===== src/rtl/text_value_formatter.sv =====
// Binary-to-decimal text formatter feeding the overlay line buffer via double-dabble.
// Optional build macro TEXT_FMT_SIGNED_EN: two's complement input with a leading sign column.
module text_value_formatter #(
  parameter int unsigned VALUE_WIDTH = 16,
  parameter int unsigned NUM_DIGITS  = 5,
  parameter int unsigned NUM_CHAR    = 16,
  parameter int unsigned FIELD_POS   = 8
) (
  input  logic                        i_clk,
  input  logic                        i_rst,
  input  logic [VALUE_WIDTH-1:0]      i_value,
  input  logic                        i_value_valid,
  input  logic                        i_lbl_wr_en,
  input  logic [$clog2(NUM_CHAR)-1:0] i_lbl_addr,
  input  logic [7:0]                  i_lbl_data,
  input  logic                        i_wr_completed,
  output logic [NUM_CHAR-1:0][7:0]    o_characters,
  output logic                        o_wr_ready,
  output logic                        o_busy
);

  localparam int unsigned AddrW = $clog2(NUM_CHAR);
`ifdef TEXT_FMT_SIGNED_EN
  localparam int unsigned SignW = 1;
`else
  localparam int unsigned SignW = 0;
`endif
  localparam int unsigned FieldW     = NUM_DIGITS + SignW;
  // Decimal digits needed for 2^VALUE_WIDTH-1 (log10(2) ~= 0.30103).
  localparam int unsigned NeedDigits = (VALUE_WIDTH * 30103) / 100000 + 1;
  localparam int unsigned BcdDigits  = (NeedDigits > NUM_DIGITS) ? NeedDigits : NUM_DIGITS;
  localparam int unsigned BcdW       = 4 * BcdDigits;
  localparam int unsigned CntW       = $clog2(VALUE_WIDTH + 1);
  localparam logic [CntW-1:0] LastCnt = CntW'(VALUE_WIDTH - 1);
  localparam int unsigned ByteLo     = NUM_CHAR - FIELD_POS - FieldW;

  // Larger than any magnitude; used as the saturated value of 10^n.
  localparam logic [VALUE_WIDTH:0] Sat = {1'b1, {VALUE_WIDTH{1'b0}}};

  function automatic logic [VALUE_WIDTH:0] pow10_sat(input int unsigned n);
    logic [VALUE_WIDTH+4:0] t;
    logic [VALUE_WIDTH:0]   r;
    r    = '0;
    r[0] = 1'b1;
    for (int unsigned i = 0; i < n; i++) begin
      t = ({4'b0, r} << 3) + ({4'b0, r} << 1);
      if (t >= {4'b0, Sat}) r = Sat;
      else                  r = t[VALUE_WIDTH:0];
    end
    return r;
  endfunction

  localparam logic [VALUE_WIDTH:0] OvfLimit = pow10_sat(NUM_DIGITS);

  typedef enum logic [2:0] {
    StIdle,
    StConvert,
    StFormat,
    StPublish,
    StWaitStart,
    StWaitDone
  } state_e;

  state_e                     state_q, state_d;
  logic [VALUE_WIDTH-1:0]     shift_q, shift_d;
  logic [BcdW-1:0]            bcd_q, bcd_d;
  logic [BcdW-1:0]            bcd_adj;
  logic [CntW-1:0]            cnt_q, cnt_d;
  logic                       ovf_q, ovf_d;
  logic                       wr_ready_q, wr_ready_d;
  logic [NUM_CHAR-1:0][7:0]   chars_q, chars_d;
  logic [NUM_DIGITS-1:0][7:0] digit_chars;
  logic [VALUE_WIDTH-1:0]     magnitude;
`ifdef TEXT_FMT_SIGNED_EN
  logic                       neg;
  logic                       neg_q, neg_d;
`endif

`ifdef TEXT_FMT_SIGNED_EN
  // Most negative input negates to itself, which reads correctly as an unsigned magnitude.
  always_comb begin
    neg       = i_value[VALUE_WIDTH-1];
    magnitude = neg ? (~i_value + VALUE_WIDTH'(1)) : i_value;
  end
`else
  always_comb begin
    magnitude = i_value;
  end
`endif

  always_comb begin
    logic [3:0] nib;
    bcd_adj = '0;
    nib     = '0;
    for (int d = 0; d < int'(BcdDigits); d++) begin
      nib = bcd_q[4*d +: 4];
      bcd_adj[4*d +: 4] = (nib >= 4'd5) ? (nib + 4'd3) : nib;
    end
  end

  // Leading-zero blanking; the least significant digit is always drawn.
  always_comb begin
    logic       blank;
    logic [3:0] nib;
    digit_chars = '0;
    blank       = 1'b1;
    nib         = '0;
    for (int d = int'(NUM_DIGITS) - 1; d >= 0; d--) begin
      nib = bcd_q[4*d +: 4];
      if (ovf_q) begin
        digit_chars[d] = 8'h23;
      end else if (blank && (nib == 4'd0) && (d != 0)) begin
        digit_chars[d] = 8'h20;
      end else begin
        blank          = 1'b0;
        digit_chars[d] = {4'h3, nib};
      end
    end
  end

  always_comb begin
    state_d    = state_q;
    shift_d    = shift_q;
    bcd_d      = bcd_q;
    cnt_d      = cnt_q;
    ovf_d      = ovf_q;
`ifdef TEXT_FMT_SIGNED_EN
    neg_d      = neg_q;
`endif
    wr_ready_d = (state_q == StPublish);
    case (state_q)
      StIdle: begin
        if (i_value_valid) begin
          state_d = StConvert;
          shift_d = magnitude;
          bcd_d   = '0;
          cnt_d   = '0;
          ovf_d   = ({1'b0, magnitude} >= OvfLimit);
`ifdef TEXT_FMT_SIGNED_EN
          neg_d   = neg;
`endif
        end
      end
      StConvert: begin
        {bcd_d, shift_d} = {bcd_adj, shift_q} << 1;
        cnt_d            = cnt_q + CntW'(1);
        if (cnt_q == LastCnt) state_d = StFormat;
      end
      StFormat:    state_d = StPublish;
      StPublish:   state_d = StWaitStart;
      StWaitStart: if (!i_wr_completed) state_d = StWaitDone;
      StWaitDone:  if (i_wr_completed) state_d = StIdle;
      default:     state_d = StIdle;
    endcase
  end

  always_comb begin
    chars_d = chars_q;
    if ((state_q == StIdle) && i_lbl_wr_en) begin
      // Decode by equality so addresses beyond the buffer match nothing.
      for (int p = 0; p < int'(NUM_CHAR); p++) begin
        if (i_lbl_addr == AddrW'(p)) chars_d[NUM_CHAR-1-p] = i_lbl_data;
      end
    end
    if (state_q == StFormat) begin
      for (int d = 0; d < int'(NUM_DIGITS); d++) begin
        chars_d[ByteLo + d] = digit_chars[d];
      end
`ifdef TEXT_FMT_SIGNED_EN
      chars_d[ByteLo + NUM_DIGITS] = neg_q ? 8'h2D : 8'h20;
`endif
    end
  end

  always_ff @(posedge i_clk or posedge i_rst) begin
    if (i_rst) begin
      state_q    <= StIdle;
      shift_q    <= '0;
      bcd_q      <= '0;
      cnt_q      <= '0;
      ovf_q      <= 1'b0;
`ifdef TEXT_FMT_SIGNED_EN
      neg_q      <= 1'b0;
`endif
      wr_ready_q <= 1'b0;
      chars_q    <= {NUM_CHAR{8'h20}};
    end else begin
      state_q    <= state_d;
      shift_q    <= shift_d;
      bcd_q      <= bcd_d;
      cnt_q      <= cnt_d;
      ovf_q      <= ovf_d;
`ifdef TEXT_FMT_SIGNED_EN
      neg_q      <= neg_d;
`endif
      wr_ready_q <= wr_ready_d;
      chars_q    <= chars_d;
    end
  end

  assign o_characters = chars_q;
  assign o_wr_ready   = wr_ready_q;
  assign o_busy       = (state_q != StIdle);

endmodule


===== config.mk =====
export PLATFORM = asap7
export DESIGN_NAME = text_value_formatter
export DESIGN_NICKNAME = d
export VERILOG_FILES = /design/src/rtl/text_value_formatter.sv
export SDC_FILE = /design/constraint.sdc
export NUM_CORES = 1
export LEC_CHECK = 0
export BUFFER_PORTS_ARGS = -buffer_cell BUFx2_ASAP7_75t_R
export CORE_MARGIN = 1.2
export CORE_UTILIZATION = 30
export CORNER = BC
export DETAILED_ROUTE_END_ITERATION = 12
export PLACE_DENSITY = 0.59
export SLEW_MARGIN = 10
export SYNTH_ARGS = -nofsm -noshare
export SYNTH_HDL_FRONTEND = slang
export SYNTH_SLANG_ARGS = --single-unit

===== constraint.sdc =====
# times in ps, capacitances in fF
create_clock -name i_clk -period 848 [get_ports i_clk]
set_clock_uncertainty 20 [all_clocks]
set_input_delay 84.8 -clock i_clk [delete_from_list [all_inputs] [get_ports i_clk]]
set_output_delay 84.8 -clock i_clk [all_outputs]
set_load 5 [all_outputs]

===== asap7_excerpts/config.mk =====
# Excerpt of asap7/config.mk
# A value set with ?= is a default, which the design's own settings replace.
export DONT_USE_CELLS          = *x1p*_ASAP7* *xp*_ASAP7*
export DONT_USE_CELLS          += SDF* ICG*
export PLACE_DENSITY ?= 0.60
export MIN_ROUTING_LAYER       ?= M2
export MIN_CLK_ROUTING_LAYER   ?= M4
export MAX_ROUTING_LAYER       ?= M7

===== asap7_excerpts/tech.lef =====
# Excerpt of asap7/lef/asap7_tech_1x_201209.lef
LAYER M1
  TYPE ROUTING ;
  DIRECTION VERTICAL ;
  PITCH 0.036 ;
  WIDTH 0.018 ;
END M1
LAYER M2
  TYPE ROUTING ;
  DIRECTION HORIZONTAL ;
  WIDTH 0.018 ;
  PITCH 0.045 0.036 ;
END M2
LAYER M3
  TYPE ROUTING ;
  DIRECTION VERTICAL ;
  PITCH 0.036 ;
  WIDTH 0.018 ;
END M3
LAYER M4
  TYPE ROUTING ;
  DIRECTION HORIZONTAL ;
  PITCH 0.048 ;
  WIDTH 0.024 ;
END M4
LAYER M5
  TYPE ROUTING ;
  DIRECTION VERTICAL ;
  PITCH 0.048 ;
  WIDTH 0.024 ;
END M5
LAYER M6
  TYPE ROUTING ;
  DIRECTION HORIZONTAL ;
  PITCH 0.064 ;
  WIDTH 0.032 ;
END M6
LAYER M7
  TYPE ROUTING ;
  DIRECTION VERTICAL ;
  PITCH 0.064 ;
  WIDTH 0.032 ;
  TYPE ROUTING ;
  DIRECTION VERTICAL ;
END M7
# Excerpt of asap7/lef/asap7sc7p5t_28_R_1x_220121a.lef
SITE asap7sc7p5t
  CLASS CORE ;
  SIZE 0.054 BY 0.270 ;
END asap7sc7p5t

===== asap7_excerpts/setRC.tcl =====
# Excerpt of asap7/setRC.tcl
# Resistance in kohm and capacitance in fF, per um of wire. Final timing uses extracted values instead.
set_layer_rc -layer M2 -resistance 4.62311E-02 -capacitance 1.84542E-01
set_layer_rc -layer M3 -resistance 3.63251E-02 -capacitance 1.53955E-01
set_layer_rc -layer M4 -resistance 2.03083E-02 -capacitance 1.89434E-01
set_layer_rc -layer M5 -resistance 1.93005E-02 -capacitance 1.71593E-01
set_layer_rc -layer M6 -resistance 1.18619E-02 -capacitance 1.76146E-01
set_layer_rc -layer M7 -resistance 1.25311E-02 -capacitance 1.47030E-01
set_wire_rc -signal -resistance 3.23151E-02 -capacitance 1.73323E-01
set_wire_rc -clock -resistance 5.13971E-02 -capacitance 1.44549E-01

===== asap7_excerpts/cells.lib =====
/* Excerpt of the cell library that the flow read, with its values unchanged. It holds, for a
   selection of cell families, the type with the most instances after synthesis of the first run. It
   also covers part of the worst setup path after layout of the first run. Delay tables are given
   for some arcs of that path. Further tables are examples, with their first few index points only.
   Units and nominal conditions, the same in each file, are given once. Everything else is left out.
   */
/* asap7/lib/NLDM/asap7sc7p5t_AO_RVT_FF_nldm_211120.lib.gz */
library (asap7sc7p5t_AO_RVT_FF_nldm_211120) {
  delay_model : table_lookup;
  capacitive_load_unit (1,ff);
  leakage_power_unit : "1pW";
  time_unit : "1ps";
  voltage_unit : "1V";
  nom_temperature : 0;
  nom_voltage : 0.77;
  operating_conditions (PVT_0P77V_0C) {
    process : 1;
    temperature : 0;
    voltage : 0.77;
  }
  cell (AO21x1_ASAP7_75t_R) {
    area : 0.08748;
    leakage_power () {
      value : 82.0151;
    }
    pin (Y) {
      direction : output;
      function : "(A1 * A2) + (B)";
      max_capacitance : 46.08;
    }
    pin (A1) {
      direction : input;
      capacitance : 0.620008;
    }
    pin (A2) {
      direction : input;
      capacitance : 0.634173;
    }
    pin (B) {
      direction : input;
      capacitance : 0.634463;
    }
  }
}
/* asap7/lib/NLDM/asap7sc7p5t_INVBUF_RVT_FF_nldm_220122.lib.gz */
library (asap7sc7p5t_INVBUF_RVT_FF_nldm_211120) {
  cell (INVx1_ASAP7_75t_R) {
    area : 0.04374;
    leakage_power () {
      value : 32.6162;
    }
    pin (Y) {
      direction : output;
      function : "!A";
      max_capacitance : 46.08;
    }
    pin (A) {
      direction : input;
      capacitance : 0.683716;
    }
  }
}
/* asap7/lib/NLDM/asap7sc7p5t_OA_RVT_FF_nldm_211120.lib.gz */
library (asap7sc7p5t_OA_RVT_FF_nldm_211120) {
  cell (OA21x2_ASAP7_75t_R) {
    area : 0.10206;
    leakage_power () {
      value : 118.393;
    }
    pin (Y) {
      direction : output;
      function : "(A1 * B) + (A2 * B)";
      max_capacitance : 92.16;
    }
    pin (A1) {
      direction : input;
      capacitance : 0.618357;
    }
    pin (A2) {
      direction : input;
      capacitance : 0.64849;
    }
    pin (B) {
      direction : input;
      capacitance : 0.636321;
    }
  }
}
/* asap7/lib/NLDM/asap7sc7p5t_SIMPLE_RVT_FF_nldm_211120.lib.gz */
library (asap7sc7p5t_SIMPLE_RVT_FF_nldm_250407) {
  lu_table_template (delay_template_7x7) {
    variable_1 : input_net_transition;
    variable_2 : total_output_net_capacitance;
  }
  cell (AND3x1_ASAP7_75t_R) {
    area : 0.08748;
    pin (Y) {
      direction : output;
      function : "(A * B * C)";
      max_capacitance : 46.08;
      timing () {
        related_pin : "C";
        timing_sense : positive_unate;
        timing_type : combinational;
        cell_rise (delay_template_7x7) {
          index_1 ("5, 10, 20, 40, 80, 160, 320");
          index_2 ("0.72, 1.44, 2.88, 5.76, 11.52, 23.04, 46.08");
          values ( \
            "17.1344, 19.7394, 24.1915, 32.1907, 47.435, 77.6336, 137.918", \
            "17.804, 20.4043, 24.8589, 32.8505, 48.1122, 78.3154, 138.603", \
            "19.0026, 21.6116, 26.0782, 34.0846, 49.3432, 79.5548, 139.834", \
            "20.7297, 23.4116, 27.9541, 36.0842, 51.4143, 81.6178, 141.896", \
            "23.4045, 26.1564, 30.7353, 38.9204, 54.353, 84.6764, 144.965", \
            "27.0181, 29.9648, 34.7576, 43.1155, 58.604, 88.9535, 149.403", \
            "31.4445, 34.7351, 39.9432, 48.6956, 64.5387, 95.1238, 155.654" \
          );
        }
      }
    }
    pin (A) {
      direction : input;
      capacitance : 0.653322;
    }
    pin (B) {
      direction : input;
      capacitance : 0.612447;
    }
    pin (C) {
      direction : input;
      capacitance : 0.645417;
    }
  }
  cell (NAND2x1_ASAP7_75t_R) {
    area : 0.08748;
    cell_leakage_power : 73.0228;
    leakage_power () {
      value : 73.0228;
    }
    pin (Y) {
      direction : output;
      function : "(!A) + (!B)";
      max_capacitance : 46.08;
    }
    pin (A) {
      direction : input;
      capacitance : 1.07898;
    }
    pin (B) {
      direction : input;
      capacitance : 1.08055;
    }
  }
}
/* asap7/lib/NLDM/asap7sc7p5t_SEQ_RVT_FF_nldm_220123.lib */
library (asap7sc7p5t_SEQ_RVT_FF_nldm_220123) {
  lu_table_template (delay_template_7x7) {
    variable_1 : input_net_transition;
    variable_2 : total_output_net_capacitance;
  }
  power_lut_template (passive_power_template_7x1) {
    variable_1 : input_transition_time;
  }
  cell (DFFASRHQNx1_ASAP7_75t_R) {
    area : 0.37908;
    leakage_power () {
      value : 190.671;
    }
    pin (QN) {
      direction : output;
      function : "IQN";
      max_capacitance : 46.08;
      timing () {
        related_pin : "CLK";
        timing_sense : non_unate;
        timing_type : rising_edge;
        cell_rise (delay_template_7x7) {
          index_1 ("5, 10, 20, 40, 80, 160, 320");
          index_2 ("0.72, 1.44, 2.88, 5.76, 11.52, 23.04, 46.08");
          values ( \
            "36.9439, 40.4758, 46.3054, 55.9834, 72.4464, 103.23, 163.707", \
            "38.459, 42.001, 47.8334, 57.5094, 74.0094, 104.727, 165.441", \
            "41.1668, 44.7092, 50.5411, 60.2201, 76.7139, 107.432, 168.159", \
            "45.1073, 48.6359, 54.4694, 64.1477, 80.6348, 111.372, 172.001", \
            "50.24, 53.786, 59.6159, 69.2883, 85.7843, 116.456, 177.253", \
            "56.9003, 60.432, 66.263, 75.9417, 92.3965, 123.158, 183.723", \
            "64.9872, 68.507, 74.3301, 83.9773, 100.474, 131.281, 191.669" \
          );
        }
      }
    }
    pin (CLK) {
      direction : input;
      capacitance : 0.503152;
      internal_power () {
        when : "(!D * !RESETN * !SETN * !QN)";
        rise_power (passive_power_template_7x1) {
          index_1 ("5, 10");
          values ( \
            "0.3345, 0.32966" \
          );
        }
      }
    }
    pin (D) {
      direction : input;
      capacitance : 0.623429;
    }
    pin (RESETN) {
      direction : input;
      capacitance : 0.802909;
    }
    pin (SETN) {
      direction : input;
      capacitance : 1.16446;
    }
    ff (IQN,IQNN) {
      clear : "!SETN";
      clocked_on : "CLK";
      next_state : "!D";
      preset : "!RESETN";
    }
  }
}

### The excerpt's cells in the synthesized netlist of the first run

Cells by type
* DFFASRHQNx1: number 173, total area 65.581 sq um
* INVx1: number 162, total area 7.086 sq um
* OA21x2: number 95, total area 9.696 sq um
* AO21x1: number 91, total area 7.961 sq um
* NAND2x1: number 72, total area 6.299 sq um
* AND3x1: number 14, total area 1.225 sq um
* types not in the excerpt (23): number 235, total area 25.282 sq um
* total: number 842, total area 123.128 sq um

### Slew, load and delay along the final worst setup path of the first run

Loads are pin plus wire capacitance. Wire resistance can move a delay away from a plain table lookup.

* path kind: register to register
* launch clock arrival: 63.3 ps

Arc by arc
* DFFASRHQNx1: pins CLK -> QN, transitions rise -> rise, input wire delay 0.0 ps, slew at the input 13.5 ps, load capacitance 10.95 fF, arc delay 72.5 ps, arrival at the output 135.8 ps
* AND4x2: pins A -> Y, transitions rise -> rise, input wire delay 1.8 ps, slew at the input 76.8 ps, load capacitance 14.80 fF, arc delay 57.9 ps, arrival at the output 195.5 ps
* AND3x1: pins C -> Y, transitions rise -> rise, input wire delay 6.7 ps, slew at the input 60.5 ps, load capacitance 30.37 fF, arc delay 93.2 ps, arrival at the output 295.3 ps
* NAND2x1: pins B -> Y, transitions rise -> fall, input wire delay 16.5 ps, slew at the input 204.3 ps, load capacitance 6.31 fF, arc delay 44.7 ps, arrival at the output 356.4 ps
* OA21x2: pins A2 -> Y, transitions fall -> fall, input wire delay 0.3 ps, slew at the input 67.9 ps, load capacitance 0.68 fF, arc delay 29.3 ps, arrival at the output 386.0 ps

* arrival time: 386.1 ps
* data required time: 886.3 ps
* setup slack: 500.2 ps

==> flow_summary.toml, run 1 <==
[clock_network]
cts_buffers = 17
holdBufCountCts = 0
cts_max_level = 4
postCtsSetupBuffers = 0
cts_max_path_buffers = 2
clock_latency_ps = 64
cts.clk_slew.worst_paths_ps = 14
cts_tree = "built"
cts_sinks = 173
root_buffer = "BUFx4"
cts-resized-gates = 0

[power]
ir_drop_v = 0.00254
clockPowerShare_pct = 19.8
p_sw_share_pct = 38.9
p_seq_share_pct = 36.2
p_comb_share_pct = 44.0
p_int_mw = 0.885
power_density_nw_per_um2 = 9800
leakage_nw = 74.7
switchingPower_mw = 0.563

[global_routing]
grt-ovfl-total = 0
grt_pass1_wl_um = 4610
grtUsageTotal_pct = 7.19
grt_max_degree = 67
grt_pass1_vias = 7957

[routing]
vias = 8929
drt_iter0_markers = 193
drt_pass1_iterations = 3
drc = 0
ant_nets = 0
wl_per_cell_um = 2.34
via_per_inst = 6.85
wirelength_um = 3060

[setup_path]
critPathKind = "reg2reg"
path_cells = "AND4x2 > AND3x1 > NAND2x1 > OA21x2"
cp-end-kind = "flop"
critical_path_buf_inv_count = 0
max_stage_delay_ps = 93
cp.required_ps = 886
arrival_ps = 386
crit_slowest_cell = "AND3x1"
crit_path_max_fanout = 36
cp-start-kind = "flop"
r2r_slack_ps = 500
cpLargestDelayFamily = "simple AND/OR/NAND/NOR gates"

[logic_synthesis]
yosysUniqueCellTypes = 29
async_flop_share_pct = 100
synth_warnings = 1
yosys.area.top_type_share_pct = 53.3
seq_area_frac_synth_pct = 53.3
synth_cells = 842
synth_area_per_cell_sq_um = 0.146
yosysTopAreaCell = "DFFASRHQNx1"
ys_ff_latch = 173
synth_flop_cell = "DFFASRHQNx1"
synthesis.area_sq_um = 123
synth_area_leaders = "DFFASRHQNx1 (53%), OA21x2 (7.9%), AO21x1 (6.5%), INVx1 (5.8%), NAND2x1 (5.1%)"

[final_layout]
layout-drive-gt1-share_pct = 31.4
finalNetCount = 1176
antenna_cells = 0
fin_area_sq_um = 148
area_growth_pct = 20.0
final_cell_mix = "DFFASRHQNx1 (173), TIEHIx1 (173), BUFx2 (162)"

[timing]
fin_setup_tns_ps = 0
slew_headroom_pct = 33.3
report.final.hold_viol_count = 0
setup_viol = 0
grt_setup_unrepaired = "false"
period_share_pct = 41.0
fmax_mhz = 2880
slew_viol_final = 0
min_period_ps = 348
tightest_slew_ps = 214

[floorplanning]
dieWidth_um = 22.7
initial_core_util_pct = 30.5
row_count = 74
die_height_um = 22.7
fp.dieArea_sq_um = 513
ioPinCount = 163
core_sq_um = 404

[placement]
gp_congestion = 0.546
io_buffers = 162
postPlaceCellArea_sq_um = 142
dp_hpwl_um = 2130

[run_status]
status = "finished, final reports clean"

[job]
drv_cap = 0

[worst_hold_path]
hp-class = "reg2reg"
path summary, 6_finish.rpt:
kind / endpoint / from / cells after the start
max in group asynchronous: o_characters[109] / i_rst / 3
min reg2reg: shift_q[7] / shift_q[7] / 1
min: shift_q[7] / shift_q[7] / 1
max reg2reg: o_characters[69] / state_q[0] / 4
max: o_characters[69] / state_q[0] / 4
min in group asynchronous: o_characters[14] / i_rst / 2
metal layers:
metal  vias to the layer above  GRT usage [%]  wire length [um]
M7                           -              0                 0
M6                           0              0                 0
M5                           0           1.74                79
M4                          92           2.17               280
M3                         539           14.2              1450
M2                        5106           17.1              1250
M1                        3192              -                 -
kinds of logic after synthesis:
logic type / share of synthesized area [%]
buf+inv: 10.0
flops: 53.3
other cells: 0.0355
xor+xnor: 0.261
compound gates: 26.3
simple gates: 10.2
layout make-up:
| class | instances | area [sq um] |
|---|---|---|
| clock inverter | 9 | 1.06 |
| multi-input combinational | 450 | 45.2 |
| timing repair buffer | 165 | 12.2 |
| clock buffer | 23 | 4.65 |
| fill | 1976 | 256 |
| sequential | 173 | 65.6 |
| tap | 148 | 4.32 |
| inverter | 163 | 7.17 |
| tie | 173 | 7.57 |
power groups by stage:
stage / clock, mW / combinational, mW / sequential, mW
detailed placement: 0 / 0.641 / 0.531
global route: 0.300 / 0.667 / 0.532
floorplan: 0 / 0.534 / 0.512
global placement: 0 / 0.635 / 0.531
CTS: 0.291 / 0.642 / 0.525
finish: 0.286 / 0.637 / 0.525
stage by stage:
stage	instances	worst slack [ps]	power, mW	hold WS (ps)	utilization [%]
floorplan	1014	277	1.05	17.2	-
CTS	1304	506	1.46	18.8	36.6
global route	1304	486	1.50	16.8	36.6
finish	1304	500	1.45	18.8	36.6
detailed placement	1272	496	1.17	18.8	35.2
global placement	1271	498	1.17	18.3	35.1
sequential cells by signal (all words and copies together) (netlist names):
name          count
state_q           3
cnt_q             5
bcd_q            20
shift_q          16
o_characters    128
o_wr_ready        1
cells in the mapped netlist (7+ instances only):
library cell,count
DFFASRHQNx1,173
INVx1,162
OA21x2,95
AO21x1,91
NAND2x1,72
OA211x2,44
AOI21x1,43
BUFx2,42
AND2x2,19
AND3x1,14
AO32x1,11
NOR2x1,11
OAI22x1,9
OR3x1,9
OAI21x1,7
No activity file was read; power rests on OpenSTA's default activity.
==> run 2, diff against run 1 <==
Settings changed: ABC_AREA from default to 1, PLACE_DENSITY 0.59 to 0.6.
Clock period 848 ps to 300 ps, I/O delays scaled along.
==> run 2 against run 1 <==
First-iteration DRC count shrank 25%; flip-flop and latch count stayed put; wire length grew 3.8%; area after synthesis increased by 8.2%; critical path type unchanged; critical endpoint is now shift_q[8].
==> flow_summary.toml, run 2 <==
[global_routing]
grt-ovfl-total = 0
grtUsageTotal_pct = 7.16
grt_pass1_vias = 8585
grt_max_degree = 43
grt_pass1_wl_um = 4880

[setup_path]
arrival_ps = 307
r2r_slack_ps = 36
crit_path_max_fanout = 27
reg2reg_from = "state_q[0]"
rr_endpoint = "shift_q[8]"
cp-start-kind = "flop"
rr_worst_depth = 9
cp.required_ps = 343
cp-end-kind = "flop"
critPathKind = "reg2reg"

[timing]
slew_viol_final = 0
report.final.hold_viol_count = 0
min_period_ps = 264
fmax_mhz = 3780
period_share_pct = 88.2
slew_headroom_pct = 44.7
grt_setup_unrepaired = "false"
tightest_slew_ps = 177
fin_setup_tns_ps = 0
whs_ps = 3.05
setup_viol = 0

[power]
power_density_nw_per_um2 = 29000
p_sw_share_pct = 45.3
p_int_mw = 2.67
leakage_nw = 80.5
ir_drop_v = 0.00967
clockPowerShare_pct = 15.8
p_seq_share_pct = 31.1
switchingPower_mw = 2.21
p_comb_share_pct = 53.1

[logic_synthesis]
synth_xor_xnor_area_share_pct = 1.32
async_flop_share_pct = 100
synth_fa_ha_area_share_pct = 0
yosys.area.top_type_share_pct = 49.2
synthesis.area_sq_um = 133
synth_area_per_cell_sq_um = 0.149
seq_area_frac_synth_pct = 49.2
synth_area_leaders = "DFFASRHQNx1 (49%), OAI21x1 (13%), NAND2x1 (9.1%), INVx1 (5.4%), NAND2x2 (3.9%)"
synth_flop_cell = "DFFASRHQNx1"
yosysUniqueCellTypes = 30
ys_ff_latch = 173
synth_cells = 896
yosysTopAreaCell = "DFFASRHQNx1"
synth_comb_area_leader = "simple AND/OR/NAND/NOR gates"
synth-simple-area-share_pct = 20.1
yosys-top-cells-count = "DFFASRHQNx1 (173), INVx1 (166), OAI21x1 (147), NAND2x1 (139), NOR2x1 (57)"
synth_most_common_cell = "DFFASRHQNx1"
synth_compound_area_share_pct = 19.8
synth_warnings = 1

[routing]
drt_pass1_iterations = 3
drt_iter0_markers = 145
drc = 0
wirelength_um = 3170
wl_per_cell_um = 2.09
vias = 9239
via_per_inst = 6.07
ant_nets = 0

[final_layout]
final_cell_mix = "BUFx2 (293), DFFASRHQNx1 (173), TIEHIx1 (173)"
layout-drive-gt1-share_pct = 32.4
finalNetCount = 1387
layout_commonest_cell = "BUFx2"
largest_reg_flops = 128
antenna_cells = 0
fin_area_sq_um = 168
area_growth_pct = 26.4

[clock_network]
cts_tree = "built"
clock_latency_ps = 69
cts-resized-gates = 0
cts.clk_slew.worst_paths_ps = 14
cts_max_level = 4
root_buffer = "BUFx4"
postCtsSetupBuffers = 0
cts_sinks = 173
cts_buffers = 17
cts_max_path_buffers = 2

[floorplanning]
die_height_um = 23.5
core_sq_um = 437
row_count = 77
ioPinCount = 163
fp.dieArea_sq_um = 551
initial_core_util_pct = 30.5
dieWidth_um = 23.5

[worst_hold_path]
min_from = "i_lbl_data[2]"
whs_endpoint = "o_characters[10]"
hp-class = "in2reg"
hold_depth = 6

[placement]
gp_congestion = 0.526
io_buffers = 162
postPlaceCellArea_sq_um = 154
dp_hpwl_um = 2220

[run_status]
status = "finished, final reports clean"

[job]
drv_cap = 0
run 2: cell count changes after synthesis, moves of 10 or more:
cell	before	now
AND3x1	14	4
AO21x1	91	38
AO32x1	11	0
AOI21x1	43	8
BUFx2	42	19
NAND2x1	72	139
NAND2x2	0	36
NOR2x1	11	57
OA211x2	44	1
OA21x2	95	26
OAI21x1	7	147
run 2: how the worst max path moves through the flow:
| stage | to | cells past startpoint | startpoint |
|---|---|---|---|
| CTS | shift_q[8] | 9 | state_q[0] |
| global placement | o_characters[67] | 7 | state_q[2] |
| global route | shift_q[10] | 9 | state_q[0] |
| finish | shift_q[8] | 9 | state_q[0] |
| floorplan | o_characters[101] | 1 | i_rst |
| detailed placement | o_characters[127] | 7 | state_q[2] |
run 2: layer usage:
metal | GRT usage [%] | share of wire, % | vias up | wire length, um
M1 | - | - | 3494 | -
M2 | 16.0 | 40 | 5211 | 1270
M3 | 14.2 | 49 | 427 | 1540
M4 | 2.68 | 7.8 | 107 | 246
M5 | 2.26 | 3.6 | 0 | 114
M6 | 0 | 0 | 0 | 0
M7 | 0 | 0 | - | 0
run 2: cell type report:
class                   count  area (sq um)
clock buffers              23          4.23
clock inverters             9          1.31
fillers                  2138           268
inverters                 168          7.42
multi-input cells         513          55.0
flip-flops and latches    173          65.6
well taps                 154          4.49
tie cells                 173          7.57
repair buffers            308          22.8
run 2: repair_timing:
item | in CTS | in global routing
hold buffers | 122 | 6
endpoints found under the hold margin | 213 | 8
endpoints found under the setup margin | 0 | 0
run 2: power groups by stage:
stage	Sequential (mW)	Combinational, mW	Clock [mW]
floorplan	1.51	1.97	0
global placement	1.53	2.46	0
detailed placement	1.54	2.47	0
CTS	1.52	2.62	0.791
global route	1.53	2.72	0.814
finish	1.52	2.59	0.773
run 2: stage by stage:
step | utilization (%) | power (mW) | setup WS [ps] | cells
after floorplan | - | 3.48 | 14.0 | 1068
after global placement | 35.2 | 3.99 | 60.0 | 1361
after detailed placement | 35.2 | 4.01 | 57.6 | 1361
after CTS | 38.5 | 4.93 | 39.0 | 1515
after global routing | 38.6 | 5.07 | 28.6 | 1521
final | 38.6 | 4.88 | 35.5 | 1521
run 2: critical path, cell delays in order (launching register included):
cell and delay [ps]:
DFFASRHQNx1 59, BUFx3 24, INVx1 13, NAND2x1 18, BUFx3 37, NOR2x1 15
AO21x1 18, BUFx2 13, AO21x1 14, BUFx2 14
run 2: logic make-up after synthesis:
family | count (synthesis)
AND/OR/NAND/NOR | 266
AO/OA/AOI/OAI | 236
buffers and inverters | 209
flip-flops | 173
XOR/XNOR | 11
other | 1
==> run 3, diff against run 2 <==
Settings changed: BUFFER_PORTS_ARGS -buffer_cell BUFx2_ASAP7_75t_R to -buffer_cell BUFx4_ASAP7_75t_R, CORE_UTILIZATION 30 to 39, PLACE_DENSITY 0.6 to 0.71.
==> run 3 against run 2 <==
Core utilization grew 12 points; global-route usage rose by 1.0 points; first-iteration DRC count decreased by 9.7%; via count fell by 2.1%; register-to-register slack barely moved; cell count fell by 3.9%; combinational power increased by 6%; total power increased by 2.4%; clock-buffer cell count decreased by 3; wire length decreased by 9.0%; non-clock buffer count decreased by 38; maximum frequency increased by 0.38%.
==> flow_summary.toml, run 3 (same netlist as run 2, synthesis figures left out) <==
[clock_network]
cts_sinks = 173
cts_max_level = 4
cts_max_path_buffers = 2
cts_tree = "built"
cts.clk_slew.worst_paths_ps = 13
root_buffer = "BUFx4"
clock_latency_ps = 65
cts_buffers = 17
cts-resized-gates = 0

[setup_path]
cp_common_cell = "AO21x1"
path_cells = "BUFx3 > INVx1 > NAND2x1 > BUFx24 > NOR2x1 > AO21x1 > BUFx2 > AO21x1"
crit_path_max_fanout = 35
cp-start-kind = "flop"
critPathKind = "reg2reg"
cp-end-kind = "flop"
arrival_ps = 301
max_stage_delay_ps = 58
crit_slowest_cell = "DFFASRHQNx1"
cp.required_ps = 337

[timing]
slew_viol_final = 0
slew_headroom_pct = 68.5
setup_viol = 0
worst_slack_ps = 36.5
min_period_ps = 263
period_share_pct = 87.8
report.final.hold_viol_count = 0
fin_setup_tns_ps = 0
grt_setup_unrepaired = "false"
tightest_slew_ps = 101
fmax_mhz = 3800

[placement]
io_buffers = 162
gp_congestion = 0.562
dp_hpwl_um = 2120
place_ws_ps = 52.0

[routing]
routed-wl-m4_um = 288
ant_nets = 0
drt_pass1_iterations = 4
wl_per_cell_um = 1.97
top_layer_used = "M5"
vias = 9044
drc = 0
drt_iter0_markers = 131
routedLengthm2_um = 1100
wirelength_um = 2890
wl_m3_um = 1430
via_per_inst = 6.19

[global_routing]
grt_max_degree = 36
grtUsageTotal_pct = 8.17
grt_pass1_vias = 8436
grt_pass1_wl_um = 4520
grt-ovfl-total = 0

[job]
drv_cap = 0

[run_status]
status = "finished, final reports clean"

[power]
power_density_nw_per_um2 = 29500
ir_drop_v = 0.00773
leakage_nw = 84.3

[final_layout]
antenna_cells = 0
nFillCells = 1706
final_cell_mix = "DFFASRHQNx1 (173), TIEHIx1 (173), INVx1 (165)"
area_growth_pct = 27.3
layout-drive-gt1-share_pct = 30.4
finalNetCount = 1349
largest_reg_flops = 128

[floorplanning]
row_count = 67
initial_core_util_pct = 40.0
core_sq_um = 333
dieWidth_um = 20.9
die_height_um = 20.9
ioPinCount = 163
fp.dieArea_sq_um = 436

[worst_hold_path]
hp-class = "in2reg"
[run 3: cell types whose count changed in the layout (fill, tap and decap cells not counted), sizes merged]
| cell | before | now |
|---|---|---|
| INV | 175 | 179 |
| CKINVDC | 2 | 0 |
| BUF | 331 | 290 |
[run 3: stage by stage]
step	hold slack (ps)	power [mW]	instance area, sq um	instances	util [%]
floorplan	12.3	3.48	141	1068	-
detailed placement	18.1	4.23	158	1340	47.4
CTS	0.0544	5.03	170	1462	50.9
global route	1.34	5.17	170	1462	50.9
finish	2.79	5.00	170	1462	50.9
global placement	18.0	4.21	158	1340	47.4
[run 3: repair_timing]
item	in CTS	in global routing
setup endpoints to repair	0	0
setup buffers	0	0
hold buffers	91	0
endpoints found under the hold margin	173	0
[run 3: power by group]
part | internal (mW) | leakage [nW] | total, mW | switching (mW)
combinational | 1.12 | 61.0 | 2.74 | 1.62
clock | 0.390 | 4.49 | 0.739 | 0.349
sequential | 1.31 | 18.8 | 1.52 | 0.209
total | 2.82 | 84.3 | 5.00 | 2.18
[run 3: path summary, 6_finish.rpt]
| path | startpoint | endpoint | slack (ps) | depth (start not counted) |
|---|---|---|---|---|
| hold reg to reg | o_characters[10] | o_characters[10] | 18 | 1 |
| min in group asynchronous | i_rst | o_characters[68] | 13 | 6 |
| setup reg to reg | state_q[0] | shift_q[5] | 37 | 8 |
| max in group asynchronous | i_rst | o_characters[85] | 187 | 6 |
| setup / recovery | state_q[0] | shift_q[5] | 37 | 8 |
| hold / removal | i_lbl_wr_en | o_characters[36] | 3 | 6 |
[run 3: critical path, delay by kind of cell (launching register included)]
kind	cells	cell delay (ps)
buffers and inverters	4	83
flip-flops	1	58
AND/OR/NAND/NOR	2	51
AO/OA/AOI/OAI	2	31
[run 3: final cells by class]
type / count / area (sq um) / area share, %
clock inverter: 11 / 0.991 / 0.585
inverter: 168 / 7.42 / 4.38
sequential: 173 / 65.6 / 38.7
tap: 134 / 3.91 / 2.30
timing repair buffer: 270 / 25.2 / 14.8
tie: 173 / 7.57 / 4.46
clock buffer: 20 / 3.95 / 2.33
multi-input combinational: 513 / 55.0 / 32.4
[run 3: routing by layer]
metal / GRT usage [%] / vias to the layer above
M6: 0 / 0
M5: 1.71 / 0
M7: 0 / -
M2: 18.9 / 5024
M3: 16.6 / 503
M4: 2.64 / 100
M1: - / 3417
